## src/rtl/ifu_pf.sv

```systemverilog
// Prefetching instruction fetch unit: issues aligned fetch-block requests with up to
// DEPTH credits shared between in-flight requests and buffered blocks; drops stale data on redirect.
module ifu_pf #(
    parameter int                  PC_WIDTH = 30,
    parameter int                  FW_LOG2  = 2,
    parameter int                  DEPTH    = 4,
    parameter logic [PC_WIDTH-1:0] RESET_PC = '0
) (
    input  logic                          i_Clk,
    input  logic                          i_RstN,
    output logic                          o_FetchV,
    output logic [PC_WIDTH-FW_LOG2-1:0]   o_FetchA,
    input  logic                          i_FetchR,
    input  logic                          i_RspV,
    input  logic [(32<<FW_LOG2)-1:0]      i_RspD,
    input  logic                          i_JumpV,
    input  logic [PC_WIDTH-1:0]           i_JumpT,
    output logic                          o_InstrV,
    output logic [(32<<FW_LOG2)-1:0]      o_InstrD,
    output logic [FW_LOG2-1:0]            o_InstrSel,
    input  logic                          i_InstrR,
    output logic                          o_ProtErr
);
    localparam int BW = PC_WIDTH - FW_LOG2;
    localparam int DW = 32 << FW_LOG2;
    localparam int CW = $clog2(DEPTH + 1);
    localparam int AW = $clog2(DEPTH);

    logic [PC_WIDTH-1:0] pc_q, pc_d;
    logic [CW-1:0]       infl_q, infl_d, drop_q, drop_d, cnt_q, cnt_d;
    logic [AW-1:0]       twp_q, twp_d, trp_q, trp_d;
    logic [AW-1:0]       bwp_q, bwp_d, brp_q, brp_d;
    logic                prot_q, prot_d;

    logic [FW_LOG2-1:0]  tag_mem  [DEPTH];
    logic [DW-1:0]       bdat_mem [DEPTH];
    logic [FW_LOG2-1:0]  bsel_mem [DEPTH];

    logic                acc, rsp_ok, keep, pop;
    logic [CW:0]         used;

    assign used     = {1'b0, infl_q} + {1'b0, cnt_q};
    assign o_FetchV = i_RstN & ~i_JumpV & (used < (CW+1)'(DEPTH));
    assign o_FetchA = pc_q[PC_WIDTH-1:FW_LOG2];
    assign acc      = o_FetchV & i_FetchR;
    assign rsp_ok   = i_RspV & (infl_q != '0);
    // A response counts as live only when no stale ones remain and no redirect is flushing.
    assign keep     = rsp_ok & (drop_q == '0) & ~i_JumpV;
    assign pop      = o_InstrV & i_InstrR;

    assign o_InstrV   = (cnt_q != '0);
    assign o_InstrD   = bdat_mem[brp_q];
    assign o_InstrSel = o_InstrV ? bsel_mem[brp_q] : '0;
    assign o_ProtErr  = prot_q;

    always_comb begin
        pc_d   = pc_q;
        infl_d = infl_q;
        drop_d = drop_q;
        cnt_d  = cnt_q;
        twp_d  = twp_q;
        trp_d  = trp_q;
        bwp_d  = bwp_q;
        brp_d  = brp_q;
        prot_d = prot_q;
        if (acc) begin
            pc_d  = {pc_q[PC_WIDTH-1:FW_LOG2] + BW'(1), {FW_LOG2{1'b0}}};
            twp_d = twp_q + AW'(1);
        end
        // Stale tags stay queued across a redirect so late stale responses still retire them.
        if (rsp_ok)
            trp_d = trp_q + AW'(1);
        if (i_RspV && !rsp_ok)
            prot_d = 1'b1;
        if (i_JumpV) begin
            pc_d   = i_JumpT;
            infl_d = infl_q - CW'(rsp_ok);
            drop_d = infl_q - CW'(rsp_ok);
            cnt_d  = '0;
            bwp_d  = '0;
            brp_d  = '0;
        end else begin
            infl_d = infl_q + CW'(acc) - CW'(rsp_ok);
            if (rsp_ok && drop_q != '0)
                drop_d = drop_q - CW'(1);
            if (keep)
                bwp_d = bwp_q + AW'(1);
            if (pop)
                brp_d = brp_q + AW'(1);
            cnt_d = cnt_q + CW'(keep) - CW'(pop);
        end
    end

    always_ff @(posedge i_Clk or negedge i_RstN) begin
        if (!i_RstN) begin
            pc_q   <= RESET_PC;
            infl_q <= '0;
            drop_q <= '0;
            cnt_q  <= '0;
            twp_q  <= '0;
            trp_q  <= '0;
            bwp_q  <= '0;
            brp_q  <= '0;
            prot_q <= 1'b0;
        end else begin
            pc_q   <= pc_d;
            infl_q <= infl_d;
            drop_q <= drop_d;
            cnt_q  <= cnt_d;
            twp_q  <= twp_d;
            trp_q  <= trp_d;
            bwp_q  <= bwp_d;
            brp_q  <= brp_d;
            prot_q <= prot_d;
        end
    end

    always_ff @(posedge i_Clk) begin
        if (acc)
            tag_mem[twp_q] <= pc_q[FW_LOG2-1:0];
        if (keep) begin
            bdat_mem[bwp_q] <= i_RspD;
            bsel_mem[bwp_q] <= tag_mem[trp_q];
        end
    end
endmodule

```

## config.mk

```make
export PLATFORM = ihp-sg13g2
export DESIGN_NAME = ifu_pf
export DESIGN_NICKNAME = d
export VERILOG_FILES = /design/src/rtl/ifu_pf.sv
export SDC_FILE = /design/constraint.sdc
export NUM_CORES = 1
export LEC_CHECK = 0
export ABC_AREA = 0
export BUFFER_PORTS_ARGS = -buffer_cell sg13g2_buf_4
export CAP_MARGIN = 0
export CORE_ASPECT_RATIO = 2
export CORE_MARGIN = 20
export CORE_UTILIZATION = 49
export CTS_CLUSTER_SIZE = 4
export DETAILED_ROUTE_END_ITERATION = 10
export GPL_TIMING_DRIVEN = 0
export PLACE_DENSITY = 0.75
export RECOVER_POWER = 25
export SETUP_SLACK_MARGIN = 0.1
export SYNTH_ARGS = -nofsm -noshare
export SYNTH_HDL_FRONTEND = slang
export SYNTH_SLANG_ARGS = --single-unit
```

## constraint.sdc

```tcl
create_clock -name i_Clk -period 1.7 [get_ports i_Clk]
set_input_delay 0.17 -clock i_Clk [delete_from_list [all_inputs] [get_ports i_Clk]]
set_output_delay 0.17 -clock i_Clk [all_outputs]
set_load 0.005 [all_outputs]
```

==> results of run 1 <==
## cells in the mapped netlist
master / n
nand3_1: 24
or2_1: 4
nand4_1: 10
and4_1: 3
or4_1: 6
and2_1: 3
nor3_1: 10
buf_2: 19
inv_1: 20
mux2_1: 532
a22oi_1: 11
nor2b_1: 8
nor4_1: 8
buf_1: 73
nor3_2: 4
buf_4: 32
mux4_1: 132
or3_1: 9
xor2_1: 2
buf_8: 38
nand3b_1: 4
nand2_1: 37
xnor2_1: 15
nor2_2: 1
a21oi_2: 1
nand2_2: 2
and2_2: 1
nand2b_2: 1
o21ai_1: 41
nor4_2: 3
and3_1: 5
a21oi_1: 15
nor2_1: 15
a21o_1: 4
a221oi_1: 1
tiehi: 1
nand2b_1: 4
buf_16: 10
dfrbpq_1: 576
## worst register-to-register path, stage by stage, from the launching register on
cell and delay [ns]:
dfrbpq_2 0.18, buf_8 0.08, buf_16 0.07, nor3_2 0.13, buf_1 0.10, buf_1 0.07, buf_1 0.07, buf_1 0.06
buf_1 0.06, buf_1 0.07, buf_1 0.07, buf_1 0.07, buf_1 0.07, buf_1 0.06, buf_1 0.06, buf_1 0.06
buf_2 0.07, nor3_2 0.03, nand2b_1 0.09, o21ai_1 0.09
## per-layer routing
| metal | vias up | global-route usage |
|---|---|---|
| Metal1 | 9109 | - |
| Metal2 | 8609 | 0.290 |
| Metal3 | 293 | 0.148 |
| Metal4 | 2 | 0.000809 |
| Metal5 | - | 0 |
## path summary, 6_finish.rpt
check / from / end / slack (ns) / cells after the start
setup / recovery: infl_q[2] / drop_q[2] / -0.01 / 19
setup reg to reg: infl_q[2] / drop_q[2] / -0.01 / 19
hold / removal: i_JumpT[23] / pc_q[23] / 0.09 / 4
hold reg to reg: pc_q[29] / pc_q[29] / 0.31 / 2
max in group asynchronous: i_RstN / brp_q[1] / 0.83 / 5
min in group asynchronous: i_RstN / twp_q[1] / 0.24 / 2
## registers in the layout, summed over array words and instances (netlist names)
register	flops
bdat_mem	512
brp_q	2
bsel_mem	8
bwp_q	2
cnt_q	3
drop_q	3
infl_q	3
o_ProtErr	1
pc_q	30
tag_mem	8
trp_q	2
twp_q	2
## logic make-up after synthesis
group	share of synthesized area
mux	0.305
flops	0.587
buf+inv	0.0546
simple gates	0.0333
compound gates	0.0147
xor+xnor	0.00513
other cells	0.000151
## repair_timing
action	CTS	global route
pin swaps	6	11
hold buffers	158	1
hold endpoints to repair	542	1
gates resized for setup	194	141
setup buffers	20	48
endpoints found under the setup margin	567	400
## cell usage in the layout (no fill, tap or decap), drive strengths merged, types with 20 or more instances in the layout
cell type,instances
nand2,39
o21ai,41
mux2,532
inv,20
buf,844
tiehi,528
mux4,132
dlygate4sd3,159
nand3,24
dlygate4sd2,29
dfrbpq,576
## power by group
group	total (mW)	internal (mW)	switching, mW
logic	9.10	6.05	3.05
clock network	24.0	17.8	6.15
registers	24.0	22.8	1.17
total	57.1	46.7	10.4
## metrics by stage
stage	instance area [um2]	setup TNS, ns
final	72300	-0.00977
after global routing	72300	-5.48
after CTS	70600	0
after detailed placement	57300	-63.66
after global placement	56600	-0.638
after floorplan	51900	0
## cell type report
| cell class | count | area share |
|---|---|---|
| buffer | 172 | 0.0448 |
| clock buffer | 209 | 0.131 |
| inverter | 20 | 0.00151 |
| multi-input combinational | 916 | 0.239 |
| sequential | 576 | 0.391 |
| tie | 528 | 0.0530 |
| timing repair buffer | 651 | 0.140 |
==> metrics.md, run 1 <==
| Metric | Value |
|---|---|
| Critical path buffer and inverter count | `15` |
| Longest Clk Path Bufs | `4` |
| Failing checks | `fanout limit, setup timing` |
| Setup violators final | `1` |
| Final net count | `3222` |
| Metal3 WL | `41.9 mm` |
| Initial core utilization | `0.496` |
| Row cnt | `around 120` |
| Fill cells | `around 3300` |
| Max-slew headroom | `0.879` |
| Worst min path class | `input pin to flop` |
| Required time of the critical path | `between 1.5 and 2 ns` |
| Area Growth Syn to Fin | `50.3%` |
| WP data arrival | `1.97 ns` |
| Ratio of cells with drive above 1 in the final layout | `0.243` |
| Via-to-Cell Ratio | `5.86` |
| Ant. Diodes | `0` |
| Status | `finished, violations left` |
| Fin. Hold Viols | `0` |
| Port Buffers | `321` |
| WL per Instance | `around 35 um` |
| Slowest stage delay, CP | `0.18 ns` |
| DRT Pass-1 Iters | `5` |
| Die W | `262 um` |
| Cts bufs inserted | `193` |
| Yosys warnings | `1` |
| Drt initial violations | `739` |
| First-pass GRT wire length | `154 mm` |
| N_taps | `0` |
| Initial antenna violation count | `0` |
| Ratio of final minimum period to clock period | `1.01` |
| Placed insts | `between 2000 and 3000` |
| Largest area contributor in the netlist | `dfrbpq_1` |
| Final wirelength | `108 mm` |
| Crit Path Class | `flop to flop` |
| Overall routing resource usage | `0.106` |
| CP delay by family, top | `buffers and inverters` |
| Mapped Cells | `1685` |
| Max frequency | `585 MHz` |
| TritonCTS clock tree | `built` |
| CP dominant cell by count | `buf_1` |
| Clock Sinks | `576` |
| Htree depth | `5` |
| Core ar. | `97000 um2` |
| Post-synthesis cell area | `48100 um2` |
| PnR worst setup slack | `-0.00977 ns` |
| Slowest stage cell, crit path | `dfrbpq_2` |
| CP Cell Sequence | `buf_8 > buf_16 > nor3_2 > buf_1 > buf_1 > buf_1 > buf_1 > buf_1 > buf_1 > buf_1 > buf_1 > buf_1 > buf_1 > buf_1 > buf_1 > buf_2 > nor3_2 > nand2b_1 > o21ai_1` |
| Worst-Skew Late Latency | `just under 0.4 ns` |
| Slew at the pin closest to its max-slew limit | `0.304 ns` |
| Clock-pin slew on the worst setup and hold paths | `roughly 0.02 ns` |
| Worst Skew | `roughly 0.010 ns` |
| Register Area | `28200 um2` |
| Vias in the first global route | `about 19000` |
| Avg Synthesized Cell Area | `28.5 um2` |
| Slew Limit Fails | `0` |
| Largest net degree at the start of global routing | `17` |
| Setup WS pre-CTS | `-0.389 ns` |
| Seq cells post-synth | `576` |
| Peak VDD IR | `9580 uV` |
| Final HPWL DP | `75.6 mm` |
| Antenna-violating nets left | `0` |
| Clock Tree Root | `buf_16` |
| Max-fanout violation count | `1` |
| Die height | `483 um` |
| Tmin final | `1.71 ns` |
| DIE AREA | `126000 um2` |
| Total power | `57.1 mW` |
| Pwr Density | `between 700 and 800 nW/um2` |
| Final Util | `0.745` |
| Overflow left after global routing | `0` |
| Metal2 WL | `64.0 mm` |
| Hold slack final | `0.0891 ns` |
| DRC errors left | `0` |
| Worst setup SP type | `flop` |
| Final Non-Filler Cells | `3072` |
| Metal4 wire length | `2.11 mm` |
| Max-Cap Viols | `0` |
| Synth cell types | `39` |
| Vias | `18000` |
| Share of Yosys cell area claimed by the top area cell type | `0.587` |
| RSZ-0062 raised after global routing | `yes` |
| Area contributors post-synth | `dfrbpq_1 (59%), mux2_1 (20%), mux4_1 (10%)` |
| Leak | `between 2000 and 2500 nW` |
| Sequential area share after synthesis | `0.587` |
| CP Max Fanout | `5` |
| Gpl congestion | `roughly 0.55` |
| IO Count | `approximately 330` |
| Multi-input logic area | `17300 um2` |
| Worst Setup End Kind | `flop` |
Note: power is estimated with default switching activity, not from simulation.
==> inputs of run 2 (changes only) <==
- CORE_UTILIZATION: 49 -> 40
- PLACE_DENSITY: 0.75 -> 0.64
==> metrics.md, run 2 (synthesized netlist as in run 1, its figures left out) <==
| Metric | Value |
|---|---|
| Status | `finished, violations left (unchanged)` |
| Final HPWL DP | `79.8 mm (was 75.6 mm)` |
| Required time of the critical path | `1.96 ns (about the same)` |
| WL per Instance | `34.8 um (was 35.1 um)` |
| Max-slew headroom | `0.860 (was 0.879)` |
| Failing checks | `fanout limit (was fanout limit, setup timing)` |
| Ratio of final minimum period to clock period | `0.920 (was 1.01)` |
| Reg2Reg Depth | `8 (was 19)` |
| Metal2 WL | `61.4 mm (was 64.0 mm)` |
| Area Growth Syn to Fin | `50.6% (was 50.3%)` |
| Max frequency | `640 MHz (was 585 MHz)` |
| CP Max Fanout | `8 (was 5)` |
| Flop-to-flop setup slack | `0.14 ns (was -0.01 ns)` |
| Worst Skew | `0.0135 ns (was 0.0103 ns)` |
| First-pass GRT wire length | `157 mm (was 154 mm)` |
| IO Count | `325 (unchanged)` |
| Via-to-Cell Ratio | `5.66 (was 5.86)` |
| Crit Path Class | `input pin to flop (was flop to flop)` |
| Drt initial violations | `672 (was 739)` |
| Die W | `285 um (was 262 um)` |
| Tmin final | `1.56 ns (was 1.71 ns)` |
| Initial core utilization | `0.403 (was 0.496)` |
| N_taps | `0 (unchanged)` |
| Cts bufs inserted | `193 (unchanged)` |
| Critical path buffer and inverter count | `8 (was 15)` |
| Clock Sinks | `576 (unchanged)` |
| Commonest non-fill, non-tap cells in the layout | `dfrbpq_1 (572), mux2_1 (532), tiehi (528) (unchanged)` |
| Final net count | `3212 (was 3222)` |
| Antenna-violating nets left | `0 (unchanged)` |
| Longest Clk Path Bufs | `4 (unchanged)` |
| Max-fanout violation count | `1 (unchanged)` |
| RSZ-0062 raised after global routing | `yes (unchanged)` |
| Largest Register | `bdat_mem (unchanged)` |
| CP endpoint | `pc_q[25] (was drop_q[2])` |
| Placed insts | `2636 (unchanged)` |
| Vias in the first global route | `19200 (was 19400)` |
| Largest register FFs | `512 (unchanged)` |
| WP data arrival | `1.82 ns (was 1.97 ns)` |
| Overflow left after global routing | `0 (unchanged)` |
| Port Buffers | `321 (unchanged)` |
| Worst setup SP type | `input pin (was flop)` |
| Slew Limit Fails | `0 (unchanged)` |
| CP delay by family, top | `buffers and inverters (unchanged)` |
| Worst Setup End Kind | `flop (unchanged)` |
| Hold slack final | `0.118 ns (was 0.0891 ns)` |
| Row cnt | `129 (was 116)` |
| Clock-pin slew on the worst setup and hold paths | `0.02 ns (about the same)` |
| Ratio of cells with drive above 1 in the final layout | `0.250 (was 0.243)` |
| Final wirelength | `107 mm (was 108 mm)` |
| Gpl congestion | `0.549 (was 0.553)` |
| Initial antenna violation count | `0 (unchanged)` |
| Htree depth | `5 (unchanged)` |
| Max-Cap Viols | `0 (unchanged)` |
| Slew at the pin closest to its max-slew limit | `0.351 ns (was 0.304 ns)` |
| Metal4 wire length | `1.08 mm (was 2.11 mm)` |
| Top Registers | `bdat_mem (512), pc_q (30) (unchanged)` |
| Crit Reg-Reg Startpoint | `infl_q[0] (was infl_q[2])` |
| PnR worst setup slack | `0.137 ns (was -0.00977 ns)` |
| Final Non-Filler Cells | `3062 (was 3072)` |
| Slowest stage cell, crit path | `buf_1 (was dfrbpq_2)` |
| Vias | `17300 (was 18000)` |
| TritonCTS clock tree | `built (unchanged)` |
| Pwr Density | `783 nW/um2 (was 789 nW/um2)` |
| DIE AREA | `151000 um2 (was 126000 um2)` |
| Die height | `530 um (was 483 um)` |
| Slowest stage delay, CP | `0.27 ns (was 0.18 ns)` |
| Worst-Skew Late Latency | `0.40 ns (was 0.39 ns)` |
| Worst min path class | `input pin to async pin (was input pin to flop)` |
| Ant. Diodes | `0 (unchanged)` |
| Core ar. | `119000 um2 (was 97000 um2)` |
| Setup WS pre-CTS | `-0.390 ns (was -0.389 ns)` |
| Overall routing resource usage | `0.0917 (was 0.106)` |
| Metal3 WL | `44.2 mm (was 41.9 mm)` |
| Commonest non-fill, non-tap cell in the layout | `dfrbpq_1 (unchanged)` |
| Crit. Startpoint | `i_RstN (was infl_q[2])` |
| Clock Tree Root | `buf_16 (unchanged)` |
| Largest net degree at the start of global routing | `17 (unchanged)` |
| Setup violators final | `0 (was 1)` |
| CP Cell Sequence | `buf_4 > buf_1 > buf_1 > nor2b_1 > nand3_1 > buf_4 > buf_1 > nor2_1 > buf_4 > buf_8 > buf_2 > a21oi_1 > o21ai_1 (was buf_8 > buf_16 > nor3_2 > buf_1 > buf_1 > buf_1 > buf_1 > buf_1 > buf_1 > buf_1 > buf_1 > buf_1 > buf_1 > buf_1 > buf_1 > buf_2 > nor3_2 > nand2b_1 > o21ai_1)` |
| Reg2reg end | `tag_mem[0][1] (was drop_q[2])` |
| Peak VDD IR | `10200 uV (was 9580 uV)` |
| CP Depth | `13 (was 19)` |
| DRC errors left | `0 (unchanged)` |
| Leak | `3740 nW (was 2420 nW)` |
| DRT Pass-1 Iters | `5 (unchanged)` |
| Fin. Hold Viols | `0 (unchanged)` |
run 2: changes by cell type in the layout (fill, tap and decap cells not counted), sizes merged:
cell / previous run / this run
buf: 844 / 862
dlygate4sd2: 29 / 1
run 2: how the worst min path moves through the flow:
stage / end / slack, ns / depth (start not counted)
after global placement: drop_q[2] / 0.30 / 2
final: trp_q[1] / 0.12 / 2
after floorplan: brp_q[0] / 0.27 / 0
after CTS: pc_q[23] / 0.01 / 4
after detailed placement: o_ProtErr / 0.30 / 2
after global routing: trp_q[1] / 0.03 / 2
run 2: worst register-to-register path, stage delays in order, from the launching register on:
cell      delay (ns)
dfrbpq_2        0.19
buf_8           0.08
buf_16          0.07
buf_1           0.11
and2_2          0.12
a221oi_1        0.31
nand2_2         0.18
nor3_2          0.18
mux2_1          0.19
run 2: metrics by stage:
step	setup TNS [ns]	util	instance area (um2)	total power, mW
3_3_place_gp	-3.17	0.474	56600	31.8
4_1_cts	0	0.591	70500	56.6
3_5_place_dp	-80.48	0.480	57300	32.1
2_1_floorplan	0	-	51900	28.2
6_report	0	0.607	72400	56.7
5_1_grt	0	0.607	72400	58.4
run 2: area by class of cell:
type                            count  area (um2)
Buffer                            172        3210
Clock buffer                      209        9480
Fill cell                        5387       46900
Inverter                           20         109
Multi-Input combinational cell    916       17200
Sequential cell                   576       28200
Tie cell                          528        3830
Timing Repair Buffer              641       10300
run 2: repair_timing:
| item | CTS | global route |
|---|---|---|
| hold endpoints to repair | 543 | 1 |
| hold buffers | 158 | 1 |
| gates resized for setup | 207 | 126 |
| endpoints found under the setup margin | 558 | 503 |
| setup buffers | 9 | 49 |
| pin swaps | 4 | 13 |
run 2: layer usage:
layer   part of all wire  vias up  GRT usage
Metal2              0.58     8082      0.242
Metal4             0.010        0   0.000849
Metal5                 0        -          0
Metal1                 -     9091          -
Metal3              0.41      173      0.135
run 2: power breakdown:
part           total [mW]  internal (mW)  switching (mW)
Clock                23.9           17.8            6.09
Sequential           23.9           22.8            1.09
Combinational        8.91           5.96            2.95
